**config.mk**
```make
export PLATFORM = ihp-sg13g2
export DESIGN_NAME = ray_perf_monitor
export DESIGN_NICKNAME = d
export VERILOG_FILES = /design/src/rtl/ray_perf_monitor.sv
export SDC_FILE = /design/constraint.sdc
export NUM_CORES = 1
export LEC_CHECK = 0
export BUFFER_PORTS_ARGS = -buffer_cell sg13g2_buf_2
export CAP_MARGIN = 15
export CORE_UTILIZATION = 55
export CTS_BUF_LIST = sg13g2_buf_8
export DETAILED_ROUTE_END_ITERATION = 8
export GPL_ROUTABILITY_DRIVEN = 0
export PLACE_DENSITY = 0.75
export RECOVER_POWER = 100
export SYNTH_ARGS = -nofsm -noshare
export SYNTH_HDL_FRONTEND = slang
export SYNTH_SLANG_ARGS = --single-unit
```
**constraint.sdc**
```tcl
create_clock -name clk -period 2 [get_ports clk]
set_input_delay 0.4 -clock clk [delete_from_list [all_inputs] [get_ports clk]]
set_output_delay 0.4 -clock clk [all_outputs]
set_load 0.1 [all_outputs]
```
**src/rtl/ray_perf_monitor.sv**
```systemverilog
// ray_perf_monitor: saturating event counters and ray-latency statistics behind a register read port.
// Define RAY_PERF_LAT_EN to build the ray-ID table, latency pipeline, outstanding count and error flags.
module ray_perf_monitor #(
  parameter int unsigned NUM_CH = 8,
  parameter int unsigned CNT_W  = 32,
  parameter int unsigned ID_W   = 9,
  parameter int unsigned TS_W   = 24,
  parameter int unsigned SUM_W  = 48,
  localparam int unsigned RA_W  = $clog2(NUM_CH + 4)
) (
  input  logic              clk,
  input  logic              rst,
  input  logic              enable,
  input  logic              clear,
  input  logic [NUM_CH-1:0] ch_event,
  input  logic              issue_valid,
  input  logic [ID_W-1:0]   issue_id,
  input  logic              retire_valid,
  input  logic [ID_W-1:0]   retire_id,
  input  logic              rd_req,
  input  logic [RA_W-1:0]   rd_addr,
  output logic              rd_valid,
  output logic [CNT_W-1:0]  rd_data,
  output logic [SUM_W-1:0]  lat_sum,
  output logic              err_dup,
  output logic              err_orphan
);

  localparam logic [CNT_W-1:0] CNT_MAX = '1;

  logic [TS_W-1:0]  ts;
  logic [CNT_W-1:0] cnt [NUM_CH];
  logic [CNT_W-1:0] retired;
  logic [CNT_W-1:0] lat_min;
  logic [CNT_W-1:0] lat_max;
  logic [CNT_W-1:0] outstanding;
  logic [CNT_W-1:0] rd_mux_c;

  // Free-running timestamp, independent of enable and clear
  always_ff @(posedge clk) begin
    if (rst) ts <= '0;
    else     ts <= ts + TS_W'(1);
  end

  // Channel counters; clear wins over a same-cycle event
  always_ff @(posedge clk) begin
    for (int unsigned i = 0; i < NUM_CH; i++) begin
      if (rst || clear)
        cnt[i] <= '0;
      else if (enable && ch_event[i] && (cnt[i] != CNT_MAX))
        cnt[i] <= cnt[i] + CNT_W'(1);
    end
  end

`ifdef RAY_PERF_LAT_EN
  localparam int unsigned DEPTH = 2 ** ID_W;
  localparam int unsigned XW    = (TS_W > CNT_W) ? TS_W : CNT_W;

  logic [TS_W-1:0]  ts_mem [DEPTH];
  logic [DEPTH-1:0] vld;
  logic             retire_ok_c;
  logic             issue_new_c;
  logic             issue_dup_c;
  logic             s1_vld;
  logic [TS_W-1:0]  s1_ent;
  logic [TS_W-1:0]  s1_ts;
  logic             s2_vld;
  logic [TS_W-1:0]  s2_lat;
  logic [CNT_W-1:0] lat_cnt_c;
  logic [SUM_W:0]   sum_c;
  logic [SUM_W-1:0] lat_sum_q;
  logic             err_dup_q;
  logic             err_orphan_q;

  // A retire of the issued ID in the same cycle frees the slot, so that issue is not a duplicate
  assign retire_ok_c = retire_valid && vld[retire_id];
  assign issue_dup_c = issue_valid && vld[issue_id] && !(retire_ok_c && (retire_id == issue_id));
  assign issue_new_c = issue_valid && !issue_dup_c;

  // Read happens in the retire cycle and returns the pre-write entry, so a previous-cycle
  // issue is already visible and a same-cycle re-issue does not disturb the measurement
  always_ff @(posedge clk) begin
    if (issue_valid) ts_mem[issue_id] <= ts;
    s1_ent <= ts_mem[retire_id];
    s1_ts  <= ts;
  end

  always_ff @(posedge clk) begin
    if (rst) begin
      vld         <= '0;
      outstanding <= '0;
      s1_vld      <= 1'b0;
      s2_vld      <= 1'b0;
      s2_lat      <= '0;
    end else begin
      if (retire_ok_c) vld[retire_id] <= 1'b0;
      if (issue_valid) vld[issue_id]  <= 1'b1;
      if (issue_new_c && !retire_ok_c)
        outstanding <= outstanding + CNT_W'(1);
      else if (retire_ok_c && !issue_new_c)
        outstanding <= outstanding - CNT_W'(1);
      s1_vld <= retire_ok_c;
      s2_vld <= s1_vld;
      s2_lat <= s1_ts - s1_ent;
    end
  end

  always_ff @(posedge clk) begin
    if (rst || clear) begin
      err_dup_q    <= 1'b0;
      err_orphan_q <= 1'b0;
    end else begin
      if (issue_dup_c)                     err_dup_q    <= 1'b1;
      if (retire_valid && !vld[retire_id]) err_orphan_q <= 1'b1;
    end
  end

  assign lat_cnt_c = (XW'(s2_lat) > XW'(CNT_MAX)) ? CNT_MAX : CNT_W'(s2_lat);
  assign sum_c     = {1'b0, lat_sum_q} + (SUM_W+1)'(s2_lat);

  // Statistics update; a same-cycle clear discards it
  always_ff @(posedge clk) begin
    if (rst || clear) begin
      retired   <= '0;
      lat_min   <= CNT_MAX;
      lat_max   <= '0;
      lat_sum_q <= '0;
    end else if (enable && s2_vld) begin
      if (retired != CNT_MAX)  retired <= retired + CNT_W'(1);
      if (lat_cnt_c < lat_min) lat_min <= lat_cnt_c;
      if (lat_cnt_c > lat_max) lat_max <= lat_cnt_c;
      lat_sum_q <= sum_c[SUM_W] ? '1 : sum_c[SUM_W-1:0];
    end
  end

  assign lat_sum    = lat_sum_q;
  assign err_dup    = err_dup_q;
  assign err_orphan = err_orphan_q;
`else
  logic unused_lat;

  assign unused_lat  = ^{issue_valid, issue_id, retire_valid, retire_id, ts};
  assign retired     = '0;
  assign lat_min     = '0;
  assign lat_max     = '0;
  assign outstanding = '0;
  assign lat_sum     = '0;
  assign err_dup     = 1'b0;
  assign err_orphan  = 1'b0;
`endif

  always_comb begin
    rd_mux_c = '0;
    for (int unsigned i = 0; i < NUM_CH; i++) begin
      if (32'(rd_addr) == i) rd_mux_c = cnt[i];
    end
    if (32'(rd_addr) == NUM_CH)         rd_mux_c = retired;
    if (32'(rd_addr) == NUM_CH + 32'd1) rd_mux_c = lat_min;
    if (32'(rd_addr) == NUM_CH + 32'd2) rd_mux_c = lat_max;
    if (32'(rd_addr) == NUM_CH + 32'd3) rd_mux_c = outstanding;
  end

  // Read port: one-cycle latency, data holds while idle
  always_ff @(posedge clk) begin
    if (rst) begin
      rd_valid <= 1'b0;
      rd_data  <= '0;
    end else begin
      rd_valid <= rd_req;
      if (rd_req) rd_data <= rd_mux_c;
    end
  end

endmodule

```
# ---- After elaboration in Yosys (flattened, before gate mapping)
# Memories as Yosys holds them, arrays and structs flattened.
# Index checks and enable logic that the tools add are counted.
# Widths: inputs -> output; s select.
dict set report totals {
  ff_bits 33
  ramBits 256
  in_bits 37
  output_inout_bits 83
  memories 1
}
# memory depth word_bits rd rd_ports_with_merged_regs wr line
set mem_list {}
lappend mem_list {cnt 8 32 8 0 8 32} ;# logic [CNT_W-1:0] cnt [NUM_CH];
dict set report op_classes {
  add_sub_neg 8
  eq_ne 19
  mux 46
  bitwise_logic 8
  n_reduce_logical 18
}
# op n
set op_table {}
lappend op_table {{$mux 32} 20}
lappend op_table {{$add 32x1->32 const B} 8}
lappend op_table {{$ne 32x32->1 const B} 8}
lappend op_table {{$mux 1} 26}
lappend op_table {{$eq 4x3->1 const B} 4}
lappend op_table {{$eq 4x4->1 const B} 4}
lappend op_table {{$logic_and 1x1->1} 16}
lappend op_table {{$eq 4x2->1 const B} 2}
lappend op_table {{$or 1x1->1} 8}
lappend op_table {{$eq 4x1->1 const B} 1}
lappend op_table {{$logic_not 4->1} 1}
lappend op_table {{$logic_or 1x1->1} 1}

# ---- Longest topological paths before layout
# Gate-level depths: netlist of the first run.
dict set report logic_depth {
  word_depth 13
  ltp_mapped 10
  mapped_depth_nobuf 5
}

# ---- Worst setup path after synthesis of the first run
# OpenSTA, ideal clock, no wires.
dict set report synth_timing {
  path_kind {input to register}
  start {input port enable}
  end {memory cnt[4][21] (netlist: cnt[1][21])}
  t_arrival_ns 1.382
  required_time_ns 1.874
  setup_slack_ns 0.492
  cell_stages 10
  path_buffers 5
  path_cell_list {buf_4 -> and2_1 -> buf_1 -> and4_1 -> buf_1 -> o21ai_1 -> buf_4 -> buf_4 -> or3_1 -> a21oi_1}
}
# item line
set synth_lines {}
lappend synth_lines {{start: declaration} 13} ;# input logic enable,
lappend synth_lines {{end: declaration} 32}

==> results of run 1 <==
sequential cells by signal, summed over array words and instances, names as in the netlist:
register and count:
rd_data 32, cnt 256, rd_valid 1
layout make-up:
type | instances | area [µm²]
fill | 3442 | 26900
sequential | 289 | 14200
multi-input combinational | 1573 | 16300
inverter | 77 | 419
tie | 339 | 2460
timing repair buffer | 253 | 1970
clock buffer | 49 | 1160
clock inverter | 2 | 23.6
antenna | 1 | 5.44
cell families after synthesis:
logic type | count (synthesis) | synth area share [%]
buffers and inverters | 571 | 14.2
other | 2 | 0.0408
and+or+nand+nor | 988 | 27.6
AOI/OAI and AO/OA | 481 | 13.2
muxes | 93 | 4.75
DFF | 289 | 39.8
xor gates and xnor gates | 11 | 0.449
metrics by stage:
| stage | setup WS [ps] | utilization, % | hold slack, ps |
|---|---|---|---|
| global route | 49.7 | 57.6 | 267 |
| CTS | 259 | 57.8 | 285 |
| finish | 161 | 57.6 | 300 |
| detailed placement | 65.5 | 56.0 | 317 |
| floorplan | 492 | - | 283 |
| global placement | 102 | 56.0 | 309 |
metal layers:
| layer | GRT usage, % | routed length, µm | vias to the layer above |
|---|---|---|---|
| Metal4 | 0.521 | 5810 | 22 |
| Metal2 | 30.0 | 38500 | 7995 |
| Metal1 | - | - | 8553 |
| Metal5 | 0.265 | 420 | - |
| Metal3 | 18.7 | 34700 | 905 |
power groups by stage:
stage / clock (mW) / sequential, mW / combinational, mW
floorplan: 0 / 8.05 / 0.443
global placement: 0 / 7.96 / 0.647
detailed placement: 0 / 7.96 / 0.654
CTS: 3.36 / 7.87 / 0.656
global route: 3.58 / 7.87 / 0.713
finish: 3.36 / 7.87 / 0.663
critical path, stage by stage, from the launching register on:
cell	delay [ps]
dfrbpq_1	290
and4_1	260
nand4_1	190
nor3_1	530
buf_1	260
or3_1	120
a21oi_1	60
synthesized netlist by cell type, types with 7 or more instances:
| library cell | instances |
|---|---|
| mux2_1 | 93 |
| and2_1 | 115 |
| buf_4 | 34 |
| nor3_1 | 87 |
| nor2_1 | 144 |
| nand3_1 | 100 |
| a221oi_1 | 7 |
| nor2b_1 | 12 |
| xnor2_1 | 7 |
| o21ai_1 | 181 |
| inv_1 | 77 |
| or3_1 | 80 |
| nor4_1 | 33 |
| and4_1 | 82 |
| nand3b_1 | 21 |
| a21oi_1 | 148 |
| or4_1 | 17 |
| nand4_1 | 93 |
| and3_1 | 28 |
| buf_1 | 262 |
| buf_8 | 29 |
| nand2_1 | 133 |
| or2_1 | 16 |
| a22oi_1 | 129 |
| nand2b_1 | 16 |
| buf_2 | 169 |
| a21o_1 | 16 |
| dfrbpq_1 | 289 |
worst max-delay path by stage:
stage               slack, ps  startpoint          to
global route               50  cnt[1][14]   cnt[1][5]
CTS                       260  cnt[1][14]  cnt[1][16]
global placement          100      enable  cnt[1][20]
detailed placement         70      enable  cnt[1][16]
floorplan                 490      enable  cnt[1][21]
finish                    160  cnt[1][14]   cnt[1][5]
==> metrics.yaml, run 1 <==
outcome:
  status: "completed"
critical_path:
  ff2ff_setup_slack_ps: 160
  timing.rr.end: "cnt[1][5]"
  critical_path_required_ps: 2170
  worstSetupEndpointType: "flop"
  timing.rr.start: "cnt[1][14]"
  crit_path_start_kind: "flop"
  crit_arrival_ps: 2010
  r2r_cells: 6
  path_class: "reg -> reg"
  crit_fanout: 8
route:
  vias: 17475
  vias_per_cell: 6.77
  drc_errors: 0
  drt_wl_total_um: 79400
  antenna_left: 0
  first_pass_iters: 5
  wire_per_inst_um: 30.7
  drt_iter0_drc: 1645
cts:
  ctsHoldBuffers: 0
  clk_pin_slew_ps: 30
  clk_path_buf_depth: 3
  cts_buffers: 46
  root_buffer: "buf_8"
  cts_tree: "built"
  cts_sinks: 289
  cts_setup_buffers: 0
  cts_resized: 0
  cts_htree_levels: 3
  clock_latency_ps: 300
sta:
  finalSetupViolCount: 0
  fin_crit_sh_pct: 91.9
  fin_crit_ps: 1840
  max_freq_ghz: 0.544
  maxSlewHeadroom_pct: 75.5
  slew_viol_final: 0
  worst_pin_slew_ps: 615
  setup-tns-final_ps: 0
  clock_skew_ps: 17.4
  rsz0062_at_grt: "no"
  fanout_violations: 0
  hold_violations: 0
placed_design:
  dpl_cell_area_um2: 35500
  dp.cells: 2531
  port_buffers: 49
  post-dp-hpwl_um: 64300
worst_hold_path:
  min_from: "rst"
  hp-class: "in -> reg"
  whs_endpoint: "rd_valid"
  hold_depth: 2
global_routing:
  antenna_found_initial: 1
  grt_pass1_wl_um: 118000
  grt_usage_pct: 12.1
  grt_start_max_net_pins: 9
  gr-total-overflow: 0
  first_global_vias: 16241
power:
  internal-power_mw: 9.77
  pwr-share-comb_pct: 5.6
  vdd_ir_drop_max_v: 0.0105
  powerDensity_nw_per_um2: 326
  p_sw_mw: 2.13
  clkPwrFrac_pct: 28.2
  pwr-share-seq_pct: 66.2
  p_total_mw: 11.9
  power.leakage_nw: 1820
  sw_frac_of_total_pct: 17.9
die:
  taps: 0
  core_um2: 63300
  initial_core_util_pct: 56.1
  fp-row-count: 66
  dieArea_um2: 83600
  die_height_um: 289
  num_io_pins: 120
  fp.dieW_um: 289
logic_synthesis:
  syn_avg_cell_area_um2: 14.6
  postSynthCellCount: 2435
  yosys_most_used_dff: "dfrbpq_1"
  syn_area_um2: 35500
  synth_top_cell_by_area: "dfrbpq_1"
  synth.distinct_cells: 35
  synth_top_area_share_pct: 39.8
  synth_area_leaders: "dfrbpq_1 (40%), buf_1 (5.4%), mux2_1 (4.7%)"
  yosysWarnings: 1
  seq_area_frac_synth_pct: 39.8
  ys_seq_elements: 289
cells_and_area:
  area_delta_synth_final_pct: 2.64
  mostFrequentLayoutCells: "dfrbpq_1 (289), tiehi (289), buf_1 (217)"
  final_area_um2: 36500
  drive_gt1_share_pct: 3.49
  final-instance-count-excl-fill: 2583
  layout.nets: 2616
job:
  drv_cap: 0
Power figures use the tool's default switching activity.
==> run 2: changes to the inputs <==
--- a/config.mk
+++ b/config.mk
@@ -7,11 +7,11 @@
 export LEC_CHECK = 0
 export BUFFER_PORTS_ARGS = -buffer_cell sg13g2_buf_2
 export CAP_MARGIN = 15
-export CORE_UTILIZATION = 55
+export CORE_UTILIZATION = 63
 export CTS_BUF_LIST = sg13g2_buf_8
 export DETAILED_ROUTE_END_ITERATION = 8
 export GPL_ROUTABILITY_DRIVEN = 0
-export PLACE_DENSITY = 0.75
+export PLACE_DENSITY = 0.84
 export RECOVER_POWER = 100
 export SYNTH_ARGS = -nofsm -noshare
 export SYNTH_HDL_FRONTEND = slang
==> run 2 against run 1 <==
Compared with the run above:
- design area about the same
- first-iteration DRC count grew 5.7%
- via count rose by 1.1%
- final cell count rose by 0.31%
- flip-flop and latch count is the same
- critical endpoint is now cnt[1][3]
- largest cell class unchanged
==> metrics.yaml, run 2 (synthesized netlist as in run 1, its figures left out) <==
critical_path:
  crit_path_start_kind: "flop"
  path_class: "reg -> reg"
  crit_fanout: 7  # -1
  critical_path_required_ps: 2170  # about the same
  worstSetupEndpointType: "flop"
  crit_arrival_ps: 2040  # +30 ps
route:
  first_pass_iters: 6  # +1
  wire_per_inst_um: 30.3  # -1.4%
  vias: 17674  # +1.1%
  drc_errors: 0  # unchanged
  drt_wl_total_um: 78500  # -1.1%
  drt-metal2-wl_um: 36500  # -5.2%
  drt_iter0_drc: 1739  # +5.7%
  metal4_wirelength_um: 8330  # +43%
  vias_per_cell: 6.82  # +0.83%
  metal3_length_um: 33300  # -3.9%
  antenna_left: 0  # unchanged
die:
  fp.dieW_um: 273  # -5.8%
  taps: 0  # unchanged
  core_um2: 55600  # -12%
  fp-row-count: 62  # -6.1%
  initial_core_util_pct: 64.0  # +7.9 points
  die_height_um: 273  # -5.8%
  num_io_pins: 120  # unchanged
  dieArea_um2: 74300  # -11%
power:
  pwr-share-comb_pct: 5.6  # about the same
  pwr-share-seq_pct: 66.3  # about the same
  clkPwrFrac_pct: 28.1  # about the same
  p_sw_mw: 2.11  # -0.60%
  power.leakage_nw: 1340  # -26%
  powerDensity_nw_per_um2: 326  # -0.14%
  p_total_mw: 11.9  # -0.15%
  internal-power_mw: 9.76  # about the same
  sw_frac_of_total_pct: 17.8  # -0.082 points
  vdd_ir_drop_max_v: 0.0123  # +17%
placed_design:
  placement.setup.worst_slack_ps: 138  # +72.5 ps
  post-dp-hpwl_um: 63200  # -1.7%
  port_buffers: 49  # unchanged
global_routing:
  grt_usage_pct: 13.4  # +1.3 points
  grt_start_max_net_pins: 9  # unchanged
  first_global_vias: 16313  # +0.44%
  grt_pass1_wl_um: 116000  # -1.6%
  antenna_found_initial: 0  # -1
  gr-total-overflow: 0  # unchanged
cells_and_area:
  largest_reg_flops: 256  # unchanged
  multi_input_area_um2: 16300  # about the same
  layout.nets: 2625  # +0.34%
  mostFrequentLayoutCells: "dfrbpq_1 (289), tiehi (289), buf_1 (239)"
  area_delta_synth_final_pct: 2.63  # about the same
  reg_top3: "cnt (256), rd_data (32), rd_valid (1)"
  regMostFlops: "cnt"
  register_area_um2: 14200  # unchanged
  fillCellCount: 2816  # -18%
  antenna_cells: 0  # -1
  drive_gt1_share_pct: 3.01  # -0.48 points
cts:
  ctsHoldBuffers: 0  # unchanged
  cts_sinks: 289  # unchanged
  clk_path_buf_depth: 3  # unchanged
  cts_resized: 0  # unchanged
  cts_setup_buffers: 0  # unchanged
  clock_latency_ps: 290  # about the same
  cts_buffers: 46  # unchanged
  cts_tree: "built"
  clk_pin_slew_ps: 40  # about the same
  root_buffer: "buf_8"
  cts_htree_levels: 3  # unchanged
sta:
  worst_pin_slew_ps: 545  # -70.3 ps
  finalSetupViolCount: 0  # unchanged
  hold_ws_ps: 246  # -54.1 ps
  setup-tns-final_ps: 0  # unchanged
  setup_ws_ps: 138  # -23.5 ps
  fin_crit_sh_pct: 93.1  # +1.2 points
  slew_viol_final: 0  # unchanged
  rsz0062_at_grt: "no"
  fanout_violations: 0  # unchanged
  clock_skew_ps: 8.47  # -8.92 ps
  hold_violations: 0  # unchanged
  fin_crit_ps: 1860  # +23.5 ps
  max_freq_ghz: 0.537  # -1.3%
  maxSlewHeadroom_pct: 78.3  # +2.8 points
job:
  drv_cap: 0  # unchanged
outcome:
  status: "completed"
worst_hold_path:
  hp-class: "in -> reg"
## run 2: cell count changes in the layout (fill, tap and decap cells not counted), sizes merged
cell and delta:
buf +9, antennanp -1
## run 2: area by class of cell
class	count	area share [%]
Clock inverter	2	0.0647
Sequential cell	289	38.8
Tie cell	339	6.74
Inverter	77	1.15
Timing Repair Buffer	262	5.42
Clock buffer	49	3.17
Multi-Input combinational cell	1573	44.6
## run 2: power by group through the flow
stage	Sequential, mW	Combinational, mW	Clock [mW]
6_report	7.87	0.662	3.34
3_3_place_gp	7.96	0.637	0
4_1_cts	7.87	0.650	3.34
5_1_grt	7.87	0.709	3.54
2_1_floorplan	8.05	0.443	0
3_5_place_dp	7.96	0.648	0
## run 2: through the flow
stage	util (%)	cells	instance area, µm²
CTS	65.9	2591	36600
global route	65.6	2591	36500
global placement	63.8	2540	35400
finish	65.6	2591	36500
floorplan	-	2772	38000
detailed placement	63.8	2540	35400
## run 2: worst max-delay path, cell delays in order (launching register included)
cell	delay, ps
dfrbpq_1	250
and3_1	200
buf_1	170
nand4_1	170
nor3_1	480
buf_1	260
nor2b_1	70
mux2_1	140
## run 2: path summary, 6_finish.rpt
kind	from	to	slack [ps]	cells past startpoint
worst min register to register	rd_data[5]	rd_data[5]	320	2
worst min-delay path	rst	rd_valid	250	2
worst max register to register	cnt[1][9]	cnt[1][3]	140	7
worst max-delay path	cnt[1][9]	cnt[1][3]	140	7
## run 2: per-layer routing
layer / part of all wire [%] / up-vias / global-route usage, %
Metal5: 0.45 / - / 0.0608
Metal4: 11 / 50 / 1.43
Metal1: - / 8565 / -
Metal3: 42 / 1101 / 20.5
Metal2: 46 / 7958 / 33.0
==> run 3: changes to the inputs <==
--- a/config.mk
+++ b/config.mk
@@ -12,7 +12,6 @@
 export DETAILED_ROUTE_END_ITERATION = 8
 export GPL_ROUTABILITY_DRIVEN = 0
 export PLACE_DENSITY = 0.84
-export RECOVER_POWER = 100
 export SYNTH_ARGS = -nofsm -noshare
 export SYNTH_HDL_FRONTEND = slang
 export SYNTH_SLANG_ARGS = --single-unit
==> run 3 against run 2 <==
Compared with the run above:
- sequential share of layout area fell by 0.14 points
- count of clock-buffer cells in the layout did not move
- largest cell class unchanged
- flip-flop and latch count did not move
- total power rose by 0.12%
- maximum frequency rose by 0.84%
- final cell count did not move
- core utilization rose by 0.24 points
- largest power group unchanged
- setup slack improved by 15 ps
- sequential power barely moved
- combinational power rose by 1%
- non-clock buffer count did not move
==> metrics.yaml, run 3 (synthesized netlist as in run 1, its figures left out) <==
placed_design:
  port_buffers: 49  # unchanged
  post-dp-hpwl_um: 63200  # unchanged
  dp.cells: 2540  # unchanged
die:
  fp.dieW_um: 273  # unchanged
  die_height_um: 273  # unchanged
  num_io_pins: 120  # unchanged
  dieArea_um2: 74300  # unchanged
  taps: 0  # unchanged
  fp-row-count: 62  # unchanged
  initial_core_util_pct: 64.0  # unchanged
  core_um2: 55600  # unchanged
sta:
  fin_crit_sh_pct: 92.3  # -0.77 points
  fanout_violations: 0  # unchanged
  fin_crit_ps: 1850  # -15.5 ps
  worst_pin_slew_ps: 482  # -62.9 ps
  max_freq_ghz: 0.541  # +0.84%
  finalSetupViolCount: 0  # unchanged
  slew_viol_final: 0  # unchanged
  clock_skew_ps: 11.2  # +2.73 ps
  rsz0062_at_grt: "no"
  hold_violations: 0  # unchanged
  maxSlewHeadroom_pct: 80.8  # +2.5 points
  setup-tns-final_ps: 0  # unchanged
cells_and_area:
  regMostFlops: "cnt"
  mostFrequentLayoutCells: "dfrbpq_1 (289), tiehi (289), buf_1 (194)"
  fillCellCount: 2782  # -1.2%
  reg_top3: "cnt (256), rd_data (32), rd_valid (1)"
  drive_gt1_share_pct: 4.98  # +2.0 points
  final-instance-count-excl-fill: 2591  # unchanged
  largest_reg_flops: 256  # unchanged
  antenna_cells: 0  # unchanged
  area_delta_synth_final_pct: 3.02
  layout.nets: 2625  # unchanged
job:
  drv_cap: 0  # unchanged
global_routing:
  grt_start_max_net_pins: 9  # unchanged
  grt_usage_pct: 13.4  # unchanged
  gr-total-overflow: 0  # unchanged
  antenna_found_initial: 0  # unchanged
  grt_pass1_wl_um: 116000  # unchanged
  first_global_vias: 16313  # unchanged
critical_path:
  crit_path_end: "cnt[0][7]"
  crit_path_start_kind: "flop"
  cpMaxStageDelayCell: "and4_1"
  cp.buffers_inverters: 2  # unchanged
  worstSetupEndpointType: "flop"
  crit_fanout: 8  # +1
  ff2ff_setup_slack_ps: 150  # +20 ps
  critical_path_required_ps: 2180  # about the same
  crit_arrival_ps: 2030  # about the same
  worstSetupPathDepth: 7  # unchanged
  cp_common_cell: "buf_1"
  path_class: "reg -> reg"
  path_cells: "nand4_1 > nor3_1 > buf_1 > and4_1 > buf_1 > nand3b_1 > mux2_1"
  timing.rr.start: "cnt[0][0]"
  r2r_cells: 7  # unchanged
  cpPeakStageDelay_ps: 300  # -180 ps
  cp-startpoint: "cnt[0][0]"
  crit_family: "simple AND/OR/NAND/NOR gates"
  timing.rr.end: "cnt[0][7]"
power:
  powerDensity_nw_per_um2: 325  # -0.26%
  power.leakage_nw: 1340  # about the same
  vdd_ir_drop_max_v: 0.0123  # +0.12%
cts:
  root_buffer: "buf_8"
  cts_resized: 0  # unchanged
  cts_htree_levels: 3  # unchanged
  clk_pin_slew_ps: 30  # about the same
  cts_setup_buffers: 0  # unchanged
  cts_buffers: 46  # unchanged
  clock_latency_ps: 300  # about the same
  cts_tree: "built"
  cts_sinks: 289  # unchanged
  ctsHoldBuffers: 0  # unchanged
  clk_path_buf_depth: 3  # unchanged
route:
  drt_iter0_drc: 1877  # +7.9%
  vias_per_cell: 6.79  # -0.50%
  wire_per_inst_um: 30.3  # about the same
  drc_errors: 0  # unchanged
  vias: 17586  # -0.50%
  first_pass_iters: 5  # -1
  drt_wl_total_um: 78400  # about the same
  antenna_left: 0  # unchanged
outcome:
  status: "completed"
worst_hold_path:
  hp-class: "in -> reg"
[run 3: changes by cell type in the layout (fill, tap and decap cells not counted)]
cell    change
buf_1      -45
buf_2      +45
nor3_1      -3
nor3_2      +3
nor4_1      -3
nor4_2      +3
[run 3: report_power, final]
group / switching [mW] / internal [mW]
logic: 0.572 / 0.0979
clock network: 1.53 / 1.82
registers: 0.0184 / 7.86
[run 3: metrics by stage]
| stage | hold slack [ps] | area, µm² | power (mW) | utilization (%) | setup slack, ps |
|---|---|---|---|---|---|
| after global placement | 299 | 35400 | 8.59 | 63.8 | 236 |
| after detailed placement | 315 | 35400 | 8.60 | 63.8 | 138 |
| after CTS | 220 | 36600 | 11.9 | 65.9 | 216 |
| after global routing | 216 | 36600 | 12.1 | 65.9 | 87.8 |
| final | 242 | 36600 | 11.9 | 65.9 | 153 |
| after floorplan | 283 | 38000 | 8.49 | - | 492 |
[run 3: layer usage]
layer   vias up  GRT usage [%]  wire length, µm
Metal2     7912           33.0            36800
Metal5        -         0.0608              550
Metal4       52           1.43             8060
Metal1     8565              -                -
Metal3     1057           20.5            33000
[run 3: worst min-delay path by stage]
stage,from,endpoint,depth (start not counted)
global route,rst,rd_valid,2
global placement,cnt[0][30],cnt[0][30],2
finish,rst,rd_valid,2
detailed placement,rd_data[2],rd_data[2],2
CTS,rst,rd_valid,2
floorplan,cnt[0][30],cnt[0][30],2
[run 3: area by class of cell]
class | instances | area (µm²) | area share [%]
repair buffers | 262 | 2060 | 5.62
inverters | 77 | 419 | 1.14
clock inverters | 2 | 23.6 | 0.0644
tie cells | 339 | 2460 | 6.72
flip-flops and latches | 289 | 14200 | 38.7
multi-input cells | 1573 | 16300 | 44.6
clock buffers | 49 | 1160 | 3.16
